==> src/rtl/boot_mem.sv <==
// boot_mem: CPU data RAM with a boot loader FSM, CPU reset control and retire counter.
// Define BOOT_CHECKSUM_EN to require a trailing checksum word after each boot image.
module boot_mem #(
    parameter int Wwid    = 6,
    parameter int aW      = 6,
    parameter int LOADLEN = 64,
    parameter int RETW    = 16
) (
    input  logic            clk,
    input  logic            rst,
    input  logic            ld_start,
    input  logic [Wwid-1:0] ld_data,
    input  logic            ld_valid,
    output logic            ld_ready,
    input  logic [aW-1:0]   memAddr,
    input  logic [Wwid-1:0] writeData,
    input  logic            writeEn,
    output logic [Wwid-1:0] readData,
    output logic            cpu_rst,
    input  logic            ihalt,
    input  logic            iretire,
    output logic [2:0]      state,
    output logic [RETW-1:0] retire_cnt,
    output logic            done,
    output logic            err
);

    typedef enum logic [2:0] {
        S_IDLE = 3'd0,
        S_LOAD = 3'd1,
        S_RUN  = 3'd2,
        S_HALT = 3'd3,
        S_ERR  = 3'd4
    } state_t;

    localparam logic [aW-1:0] LAST = aW'(LOADLEN - 1);

    state_t          st;
    logic [aW-1:0]   ldptr;
    logic [Wwid-1:0] mem [0:2**aW-1];
    logic            ld_hs;
    logic            load_we;
    logic            cpu_we;
    logic            start_ok;

`ifdef BOOT_CHECKSUM_EN
    logic [Wwid-1:0] sum;
    logic            cks_ph;
`endif

    assign ld_hs    = ld_valid && (st == S_LOAD);
    assign cpu_we   = writeEn && (st == S_RUN);
    assign start_ok = ld_start &&
                      (st == S_IDLE || st == S_HALT || st == S_ERR);

`ifdef BOOT_CHECKSUM_EN
    // The checksum word itself never lands in RAM.
    assign load_we = ld_hs && !cks_ph;
`else
    assign load_we = ld_hs;
`endif

    assign state    = st;
    assign ld_ready = (st == S_LOAD);
    assign cpu_rst  = (st != S_RUN);
    assign done     = (st == S_HALT);
`ifdef BOOT_CHECKSUM_EN
    assign err      = (st == S_ERR);
`else
    assign err      = 1'b0;
`endif

    assign readData = mem[memAddr];

    always_ff @(posedge clk) begin
        if (load_we) begin
            mem[ldptr] <= ld_data;
        end else if (cpu_we) begin
            mem[memAddr] <= writeData;
        end
    end

    always_ff @(posedge clk or posedge rst) begin
        if (rst) begin
            st         <= S_IDLE;
            ldptr      <= '0;
            retire_cnt <= '0;
`ifdef BOOT_CHECKSUM_EN
            sum        <= '0;
            cks_ph     <= 1'b0;
`endif
        end else if (start_ok) begin
            st         <= S_LOAD;
            ldptr      <= '0;
            retire_cnt <= '0;
`ifdef BOOT_CHECKSUM_EN
            sum        <= '0;
            cks_ph     <= 1'b0;
`endif
        end else begin
            unique case (st)
                S_LOAD: begin
                    if (ld_hs) begin
`ifdef BOOT_CHECKSUM_EN
                        if (cks_ph) begin
                            st     <= (ld_data == sum) ? S_RUN : S_ERR;
                            cks_ph <= 1'b0;
                            ldptr  <= '0;
                        end else begin
                            sum <= sum + ld_data;
                            if (ldptr == LAST) begin
                                cks_ph <= 1'b1;
                                ldptr  <= '0;
                            end else begin
                                ldptr <= ldptr + 1'b1;
                            end
                        end
`else
                        if (ldptr == LAST) begin
                            st    <= S_RUN;
                            ldptr <= '0;
                        end else begin
                            ldptr <= ldptr + 1'b1;
                        end
`endif
                    end
                end
                S_RUN: begin
                    // A retire in the halt cycle still counts.
                    if (iretire && (retire_cnt != '1)) begin
                        retire_cnt <= retire_cnt + 1'b1;
                    end
                    if (ihalt) begin
                        st <= S_HALT;
                    end
                end
                S_IDLE, S_HALT, S_ERR: begin
                    st <= st;
                end
                default: begin
                    st <= S_IDLE;
                end
            endcase
        end
    end

endmodule

==> config.mk <==
export PLATFORM = ihp-sg13g2
export DESIGN_NAME = boot_mem
export DESIGN_NICKNAME = d
export VERILOG_FILES = /design/src/rtl/boot_mem.sv
export SDC_FILE = /design/constraint.sdc
export NUM_CORES = 1
export LEC_CHECK = 0
export BUFFER_PORTS_ARGS = -buffer_cell sg13g2_buf_2
export CORE_ASPECT_RATIO = 1.4
export CORE_MARGIN = 22
export CORE_UTILIZATION = 45
export CTS_CLUSTER_DIAMETER = 30
export DETAILED_ROUTE_END_ITERATION = 7
export PLACE_DENSITY_LB_ADDON = 0.3
export REMOVE_ABC_BUFFERS = 1
export SYNTH_ARGS = -nofsm -noshare
export SYNTH_HDL_FRONTEND = slang
export SYNTH_SLANG_ARGS = --single-unit
export TNS_END_PERCENT = 50
==> constraint.sdc <==
create_clock -name clk -period 5.2 [get_ports clk]
set_clock_uncertainty 0.1 [all_clocks]
set_input_delay 1.3 -clock clk [delete_from_list [all_inputs] [get_ports clk]]
set_output_delay 1.3 -clock clk [all_outputs]
set_load 0.005 [all_outputs]
==> results of run 1 <==
-- layout by cell type, fill, tap and decap left out --
cell type,netlist,final
nand2_2,1,1
buf_2,64,58
tiehi,1,384
mux4_1,99,99
or2_1,4,4
buf_8,44,16
nand3b_1,2,2
nor2_2,33,33
and4_1,3,3
or3_1,4,4
xnor2_1,1,1
buf_16,1,123
nor3_1,7,7
nand4_1,9,9
a22oi_1,32,32
buf_1,29,111
nor2b_1,17,17
nor4_1,2,2
and3_1,7,7
a21o_1,4,4
inv_4,0,11
nand3_1,23,23
a221oi_1,4,4
nor2_1,55,55
and2_1,10,10
inv_1,17,35
o21ai_1,21,21
nand2_1,48,48
buf_4,60,4
xor2_1,5,5
mux2_1,399,399
dfrbpq_1,408,408
a21oi_1,23,23
nand2b_1,18,18
inv_2,1,21
tielo,1,2
-- final cells by class --
| class | count | share of cell area, % |
|---|---|---|
| Timing Repair Buffer | 173 | 3.11 |
| Clock buffer | 139 | 13.3 |
| Multi-Input combinational cell | 831 | 31.6 |
| Sequential cell | 408 | 44.7 |
| Clock inverter | 49 | 0.812 |
| Inverter | 18 | 0.223 |
| Tie cell | 386 | 6.26 |
-- metrics by stage --
stage          utilization, %  hold WS [ns]  cells  setup slack (ns)  total power, mW
4_1_cts                  54.9         0.210   2004             0.545             11.8
5_1_grt                  54.9         0.223   2004             0.452             12.1
6_report                 54.9         0.212   2004             0.549             11.8
3_3_place_gp             47.2         0.189   1816             0.532             6.74
2_1_floorplan               -         0.177   1643              1.83             6.37
3_5_place_dp             47.2         0.205   1816             0.555             6.77
-- state kept, by name (all words and copies together) (netlist names) --
register / cells
retire_cnt: 16
state: 2
mem: 384
ldptr: 6
-- kinds of logic after synthesis --
group | after synthesis | share of synthesized area [%]
multiplexers | 498 | 29.8
flip-flops | 408 | 54.1
AND/OR/NAND/NOR | 243 | 5.85
buffers and inverters | 216 | 7.70
AO/OA/AOI/OAI | 84 | 2.31
XOR/XNOR | 6 | 0.236
other | 2 | 0.0393
-- report_power, final --
part           switching [mW]  internal (mW)
Sequential              0.291           5.33
Clock                    1.36           3.69
Combinational           0.455          0.682
-- worst max path at each step --
| stage | from | end | slack, ns | cells past startpoint |
|---|---|---|---|---|
| after detailed placement | memAddr[2] | readData[4] | 0.55 | 10 |
| after global routing | memAddr[2] | readData[4] | 0.45 | 10 |
| after CTS | memAddr[2] | readData[4] | 0.54 | 10 |
| after global placement | memAddr[2] | readData[4] | 0.53 | 10 |
| after floorplan | memAddr[3] | readData[1] | 1.83 | 5 |
| final | memAddr[2] | readData[4] | 0.55 | 10 |
-- per-layer routing --
layer	vias to the layer above	wire length, um	track usage [%]
Metal5	-	0	0
Metal3	203	28400	12.2
Metal4	0	1570	0.159
Metal1	6264	-	-
Metal2	5898	40200	22.2
-- critical path, cell delays in order --
cell and delay, ns:
buf_2 0.15, buf_4 0.19, buf_1 0.30, buf_1 0.25, mux4_1 0.20, inv_1 0.04
a22oi_1 0.19, nand4_1 0.34, nand2_1 0.17, buf_2 0.12
==> impl_metrics.csv, run 1 <==
group,metric,value,unit
layout,layout-drive-gt1-share,13.3,%
power_and_ir_drop,vdd_drop_max,0.00492,V
routing,initialDrtViolationCount,682,
sta,drv_fanout,1,
logic_synthesis,synth_largest_area_cell,"dfrbpq_1",
logic_synthesis,yosys_warnings,1,
floorplan,start_util,45.4,%
sta,fmax,215,MHz
clocking,clk_latency,0.32,ns
clocking,cts_inserted_buffers,110,
global_route,grt_pass1_wl,103,mm
logic_synthesis,ys_seq_elements,408,
routing,via_count,12400,
clocking,root_buffer,"buf_16",
min_path,worstHoldStart,"ldptr[0]",
sta,fin_crit_sh,89.4,%
logic_synthesis,synth.most_common_cell,"dfrbpq_1",
global_route,track_usage,8.38,%
power_and_ir_drop,p_leak,2650,nW
clocking,cts.htree.levels,4,
logic_synthesis,ys_types,35,
critical_path,r2r_start,"state[1]",
logic_synthesis,syn_area,37000,um2
routing,wire_per_inst,35.0,um
place,place_hpwl,52.6,mm
sta,tightest_slew,0.635,ns
logic_synthesis,ys.flop_type,"dfrbpq_1",
critical_path,regToRegSetupSlack,2.76,ns
layout,final_area,44700,um2
floorplan,fp-row-count,89,
global_route,grt_max_degree,17,
clocking,cts.sinks,408,
critical_path,path_class,"in2out",
logic_synthesis,synth_area_leaders,"dfrbpq_1, mux2_1, mux4_1, buf_8, buf_4",
logic_synthesis,syn_inst,1457,
clocking,postCtsSetupRepairBufs,0,
min_path,hold_path.class,"reg2reg",
critical_path,r2r_cells,6,
clocking,hold_buffers,0,
floorplan,tapCellCount,0,
routing,dr.pass1.iters,5,
floorplan,io_pins,54,
clocking,clk_pin_slew_worst_paths,0.02,ns
floorplan,die_w,286,um
routing,viasPerCell,6.17,
sta,fin_crit,4.65,ns
global_route,grt-ovfl-total,0,
status,failed_checks,"fanout limit",
logic_synthesis,synthTopCellsByCount,"dfrbpq_1, mux2_1, mux4_1",
logic_synthesis,synth_top_area_share,54.1,%
routing,antenna_left,0,
layout,seqCellArea,20000,um2
place,io_buffers,51,
place,place_congestion,0.525,
layout,layout.nets,1953,
sta,grt_setup_unrepaired,"no",
min_path,whs_endpoint,"ldptr[0]",
critical_path,cp.arrival,3.25,ns
clocking,cts_tree,"built",
global_route,antenna_found_initial,0,
status,status,"finished, violations left",
critical_path,r2r-end,"mem[51][4]",
logic_synthesis,avgSynthCellArea,25.4,um2
floorplan,die_h,383,um
sta,final_hold_viol_count,0,
sta,relSlewSlack,74.7,%
sta,tns,0,ns
critical_path,end_kind,"output pin",
routing,wirelength,70.2,mm
clocking,cts_buffer_depth,3,
layout,area_delta_synth_final,21.0,%
critical_path,startpoint_type,"primary input",
floorplan,coreArea,81400,um2
layout,antennaDiodeCount,0,
layout,multi_input_area,14100,um2
power_and_ir_drop,power.density,264,nW/um2
min_path,min_path_cells,2,
clocking,post_cts_resized,0,
logic_synthesis,yosysSeqAreaShare,54.1,%
layout,fillers,4045,
floorplan,dieArea,110000,um2
flow_run,max_cap_viol_count,0,
place,dpl_cell_area,38400,um2
routing,drc,0,
critical_path,critPathMaxFanout,8,
sta,setup_viol,0,
sta,maxSlewViolCount,0,
global_route,grt_pass1_vias,13100,
critical_path,worstPathRequired,3.80,ns
(Power assumes the default switching activity.)
==> inputs of run 2 (changes only) <==
--- a/config.mk
+++ b/config.mk
@@ -5,6 +5,7 @@
 export SDC_FILE = /design/constraint.sdc
 export NUM_CORES = 1
 export LEC_CHECK = 0
+export ABC_AREA = 1
 export BUFFER_PORTS_ARGS = -buffer_cell sg13g2_buf_2
 export CORE_ASPECT_RATIO = 1.4
 export CORE_MARGIN = 22
==> run 2 against run 1 <==
  * Worst hold slack worse by 0.026 ns
  * First-iteration DRC count up 53%
  * Synthesized cell count up 61%
  * Core utilization up 2.0 points
  * Cell count up 50%
  * Cell area up 3.4%
  * Die area down 0.25%
  * Register-to-register slack worse by 0.46 ns
  * Combinational power down 55%
  * Critical endpoint is now readData[3]
  * Sequential share of layout area down 1.5 points
  * Power down 14%
  * The run still ends with fanout limit unresolved
==> impl_metrics.csv, run 2 <==
group,metric,value,unit
status,status,"finished, violations left",
status,failed_checks,"fanout limit",
sta,relSlewSlack,61.9,%
layout,final_util,56.9,%
sta,fin_ws,0.669,ns
sta,grt_setup_unrepaired,"no",
sta,tightest_slew,0.956,ns
sta,final_hold_viol_count,0,
clocking,cts_inserted_buffers,112,
routing,initialDrtViolationCount,1042,
logic_synthesis,yosys_warnings,1,
clocking,postCtsSetupRepairBufs,0,
routing,wire_per_inst,26.7,um
critical_path,r2r_start,"state[1]",
layout,layout_common_cells,"nand2_1, o21ai_1, dfrbpq_1, tiehi, buf_1",
critical_path,critPathMaxFanout,8,
logic_synthesis,yosysSeqAreaShare,54.2,%
clocking,cts.sinks,408,
clocking,hold_buffers,0,
layout,area_delta_synth_final,25.4,%
power_and_ir_drop,power.density,219,nW/um2
power_and_ir_drop,p_total,10.1,mW
layout,stdcell_count,3002,
floorplan,die_h,383,um
logic_synthesis,synth_area_leaders,"dfrbpq_1, o21ai_1, nand2_1, a21oi_1, nand2b_1",
layout,layout.nets,2952,
layout,final_common_cell,"nand2_1",
floorplan,io_pins,54,
clocking,cts_tree,"built",
critical_path,crit_start,"memAddr[2]",
global_route,grt_pass1_wl,123,mm
layout,antennaDiodeCount,0,
floorplan,tapCellCount,0,
global_route,track_usage,9.61,%
min_path,min_path_cells,2,
routing,dr.pass1.iters,5,
layout,reg_top3,"mem x384, retire_cnt x16, ldptr x6",
global_route,grt-ovfl-total,0,
place,place_hpwl,60.0,mm
logic_synthesis,syn_area,36900,um2
sta,drv_fanout,1,
clocking,root_buffer,"buf_16",
critical_path,startpoint_type,"primary input",
floorplan,dieArea,109000,um2
critical_path,worstPathRequired,3.80,ns
floorplan,fp-row-count,89,
critical_path,regToRegSetupSlack,2.30,ns
place,post-place-ws,0.668,ns
power_and_ir_drop,p_leak,2480,nW
layout,regMostFlops,"mem",
min_path,hold_path.class,"reg2reg",
logic_synthesis,syn_inst,2341,
place,io_buffers,51,
critical_path,r2r-end,"mem[22][5]",
layout,layout-drive-gt1-share,8.76,%
logic_synthesis,ys_types,27,
critical_path,end_kind,"output pin",
logic_synthesis,ys.flop_type,"dfrbpq_1",
global_route,grt_pass1_vias,17400,
routing,antenna_left,0,
logic_synthesis,synth_top_area_share,54.2,%
sta,fin_crit_sh,87.1,%
clocking,clk_pin_slew_worst_paths,0.02,ns
floorplan,start_util,45.4,%
critical_path,cp.arrival,3.13,ns
sta,maxSlewViolCount,0,
sta,tns,0,ns
place,dp_cells,2813,
routing,drc,0,
global_route,antenna_found_initial,0,
clocking,clk_latency,0.32,ns
sta,setup_viol,0,
clocking,cts.htree.levels,4,
place,place_congestion,0.523,
flow_run,max_cap_viol_count,0,
routing,viasPerCell,5.99,
power_and_ir_drop,vdd_drop_max,0.0150,V
floorplan,coreArea,81200,um2
routing,via_count,18000,
routing,wirelength,80.2,mm
sta,fin_crit,4.53,ns
critical_path,r2r_cells,12,
logic_synthesis,synthTopCellsByCount,"nand2_1, o21ai_1, dfrbpq_1",
critical_path,cp-endpoint,"readData[3]",
layout,largest_reg_flops,384,
clocking,post_cts_resized,0,
logic_synthesis,synth.most_common_cell,"nand2_1",
sta,fmax,221,MHz
logic_synthesis,avgSynthCellArea,15.7,um2
logic_synthesis,synth_largest_area_cell,"dfrbpq_1",
logic_synthesis,ys_seq_elements,408,
critical_path,path_class,"in2out",
floorplan,die_w,286,um
clocking,cts_buffer_depth,3,
global_route,grt_max_degree,17,
run 2: cell count changes in the layout (fill, tap and decap cells not counted), sizes merged, moves of 41 or more:
cell and delta:
nand2b +79, buf +133, nor2 -41, mux2 -351, mux4 -99, inv +107
nand2 +524, a21oi +124, o21ai +453, nand3 +65
run 2: layer usage:
metal   part of all wire [%]  routed length, um  global-route usage, %  up-vias
Metal5                 0.034                 27                      0        -
Metal4                   6.0               4790                  0.822        2
Metal3                    40              32100                   13.8      550
Metal2                    54              43300                   25.0     8447
Metal1                     -                  -                      -     8997
run 2: cells by family (layout without fill, tap and decap cells):
kind of cell	Yosys count	in the layout	synth area share (%)
AND/OR/NAND/NOR	846	846	18.3
multiplexers	48	48	2.36
buffers and inverters	342	619	7.47
XOR/XNOR	1	1	0.0394
flip-flops	408	408	54.2
other	2	386	0.0394
AO/OA/AOI/OAI	694	694	17.6
run 2: area by class of cell:
cell class                      count  area, um2
Inverter                          126        686
Clock inverter                     48        337
Clock buffer                      141       6000
Sequential cell                   408      20000
Multi-Input combinational cell   1589      14100
Fill cell                        4372      35000
Tie cell                          386       2800
Timing Repair Buffer              304       2320
run 2: worst min-delay path by stage:
stage | start | endpoint | slack (ns)
after floorplan | mem[13][1] | mem[13][1] | 0.17
after global placement | mem[23][5] | mem[23][5] | 0.18
after detailed placement | mem[7][1] | mem[7][1] | 0.18
after CTS | mem[32][2] | mem[32][2] | 0.19
after global routing | mem[47][1] | mem[47][1] | 0.19
final | mem[50][4] | mem[50][4] | 0.19
run 2: critical path, stage by stage:
cell and delay [ns]:
buf_2 0.13, buf_2 0.18, buf_1 0.21, buf_1 0.17, buf_1 0.20, a21oi_1 0.10, a21oi_1 0.13, o21ai_1 0.09
o21ai_1 0.06, a22oi_1 0.14, nand2_1 0.07, nand3_1 0.08, o21ai_1 0.12, buf_2 0.15
run 2: power breakdown:
part           switching, mW  internal, mW  total, mW
Sequential            0.0537          4.47       4.53
Clock                   1.37          3.72       5.09
Combinational          0.347         0.165      0.513
run 2: per-stage QoR:
step,hold WS [ns],cell area [um2]
2_1_floorplan,0.166,37600
3_3_place_gp,0.177,39900
3_5_place_dp,0.181,39900
4_1_cts,0.188,46200
5_1_grt,0.195,46200
6_report,0.186,46200
==> inputs of run 3 (changes only) <==
--- a/config.mk
+++ b/config.mk
@@ -12,8 +12,9 @@
 export CORE_UTILIZATION = 45
 export CTS_CLUSTER_DIAMETER = 30
 export DETAILED_ROUTE_END_ITERATION = 7
-export PLACE_DENSITY_LB_ADDON = 0.3
+export PLACE_DENSITY = 0.65
 export REMOVE_ABC_BUFFERS = 1
+export SLEW_MARGIN = 20
 export SYNTH_ARGS = -nofsm -noshare
 export SYNTH_HDL_FRONTEND = slang
 export SYNTH_SLANG_ARGS = --single-unit
==> run 3 against run 2 <==
  * The flow still finishes with violations (fanout limit)
  * Non-clock buffer count fell by 1
  * Critical endpoint is now readData[5]
  * Core utilization rose by 0.75 points
  * Global-route usage barely moved
  * Via count rose by 0.51%
  * Worst hold slack got worse by 0.0017 ns
==> impl_metrics.csv, run 3 (synthesis gave the netlist of run 2 again) <==
group,metric,value,unit
status,status,"finished, violations left",
status,failed_checks,"fanout limit",
layout,regMostFlops,"mem",
floorplan,dieArea,109000,um2
routing,wirelength,81.1,mm
routing,dr.pass1.iters,5,
global_route,grt_pass1_vias,17300,
layout,final_common_cell,"nand2_1",
floorplan,io_pins,54,
critical_path,worstPathRequired,3.80,ns
power_and_ir_drop,power.density,225,nW/um2
power_and_ir_drop,p_leak,2470,nW
clocking,clk_latency,0.33,ns
sta,fin_crit,4.48,ns
sta,fmax,223,MHz
global_route,track_usage,9.65,%
clocking,root_buffer,"buf_16",
floorplan,tapCellCount,0,
routing,initialDrtViolationCount,1261,
floorplan,fp-row-count,89,
sta,maxSlewViolCount,0,
layout,layout.nets,2953,
global_route,grt_max_degree,17,
routing,viasPerCell,5.99,
clocking,cts_inserted_buffers,114,
power_and_ir_drop,clockPowerShare,52.1,%
power_and_ir_drop,vdd_drop_max,0.00935,V
clocking,cts.htree.levels,4,
critical_path,startpoint_type,"primary input",
global_route,antenna_found_initial,0,
layout,final_area,46800,um2
global_route,grt-ovfl-total,0,
layout,layout_common_cells,"nand2_1, o21ai_1, dfrbpq_1, tiehi, buf_1",
routing,via_count,18100,
power_and_ir_drop,switchingPower,1.84,mW
critical_path,path_class,"in2out",
clocking,postCtsSetupRepairBufs,0,
place,place_congestion,0.536,
layout,antennaDiodeCount,0,
clocking,cts.sinks,408,
sta,relSlewSlack,67.3,%
sta,tns,0,ns
layout,reg_top3,"mem x384, retire_cnt x16, ldptr x6",
floorplan,die_h,383,um
sta,tightest_slew,0.821,ns
power_and_ir_drop,switching_share,17.5,%
routing,antenna_left,0,
clocking,hold_buffers,0,
place,place_hpwl,60.9,mm
clocking,cts_tree,"built",
clocking,clk_pin_slew_worst_paths,0.02,ns
floorplan,start_util,45.4,%
global_route,grt_pass1_wl,123,mm
place,io_buffers,51,
layout,largest_reg_flops,384,
floorplan,coreArea,81200,um2
flow_run,max_cap_viol_count,0,
clocking,cts_buffer_depth,3,
critical_path,cp.arrival,3.08,ns
sta,final_hold_viol_count,0,
layout,layout-drive-gt1-share,9.38,%
sta,drv_fanout,1,
power_and_ir_drop,p_total,10.5,mW
place,dpl_cell_area,39900,um2
power_and_ir_drop,power.share.combinational,4.9,%
routing,wire_per_inst,26.9,um
sta,grt_setup_unrepaired,"no",
min_path,hold_path.class,"reg2reg",
power_and_ir_drop,intPower,8.69,mW
layout,area_delta_synth_final,27.1,%
critical_path,end_kind,"output pin",
floorplan,die_w,286,um
sta,fin_crit_sh,86.2,%
critical_path,critPathMaxFanout,8,
routing,drc,0,
sta,setup_viol,0,
power_and_ir_drop,seqPwrFrac,43.0,%
clocking,post_cts_resized,0,
[run 3: area by class of cell]
cell class                      instances  area (um2)
Clock buffer                          152        6520
Inverter                              126         686
Clock inverter                         54         426
Tie cell                              386        2800
Timing Repair Buffer                  303        2320
Fill cell                            4291       34400
Multi-Input combinational cell       1589       14100
Sequential cell                       408       20000
[run 3: metrics by stage]
| stage | utilization, % | instances | hold WS [ns] | setup slack [ns] |
|---|---|---|---|---|
| 2_1_floorplan | - | 2509 | 0.166 | 0.598 |
| 3_3_place_gp | 49.1 | 2812 | 0.175 | 0.775 |
| 6_report | 57.7 | 3018 | 0.184 | 0.720 |
| 3_5_place_dp | 49.1 | 2812 | 0.179 | 0.768 |
| 5_1_grt | 57.7 | 3018 | 0.196 | 0.595 |
| 4_1_cts | 57.7 | 3018 | 0.186 | 0.731 |
[run 3: final timing paths]
kind,start,end,slack (ns),cells past startpoint
min in group asynchronous,rst,ldptr[4],1.22,2
setup / recovery,memAddr[2],readData[5],0.72,13
hold / removal,mem[41][5],mem[41][5],0.18,2
max in group asynchronous,rst,retire_cnt[5],3.28,4
hold reg to reg,mem[41][5],mem[41][5],0.18,2
setup reg to reg,state[1],mem[42][1],2.58,10
[run 3: routing by layer]
| layer | vias to the layer above | wire length (um) | global-route usage [%] | part of all wire (%) |
|---|---|---|---|---|
| Metal5 | - | 44 | 0 | 0.054 |
| Metal4 | 6 | 4630 | 0.277 | 5.7 |
| Metal3 | 631 | 32200 | 13.8 | 40 |
| Metal2 | 8418 | 44200 | 25.8 | 55 |
| Metal1 | 9033 | - | - | - |
[run 3: worst max-delay path: stages]
cell and delay, ns:
buf_2 0.13, buf_8 0.13, buf_1 0.10, buf_1 0.20, buf_1 0.27, mux2_1 0.22, a22oi_1 0.11, a21oi_1 0.09
o21ai_1 0.05, nand3_1 0.14, nand3_1 0.10, nand2_1 0.13, buf_2 0.11
[run 3: power groups by stage]
stage               registers (mW)  clock network, mW  logic, mW
floorplan                     4.54                  0      0.305
global placement              4.55                  0      0.492
detailed placement            4.56                  0      0.500
CTS                           4.53               5.51      0.507
global route                  4.54               5.65      0.574
finish                        4.53               5.49      0.516
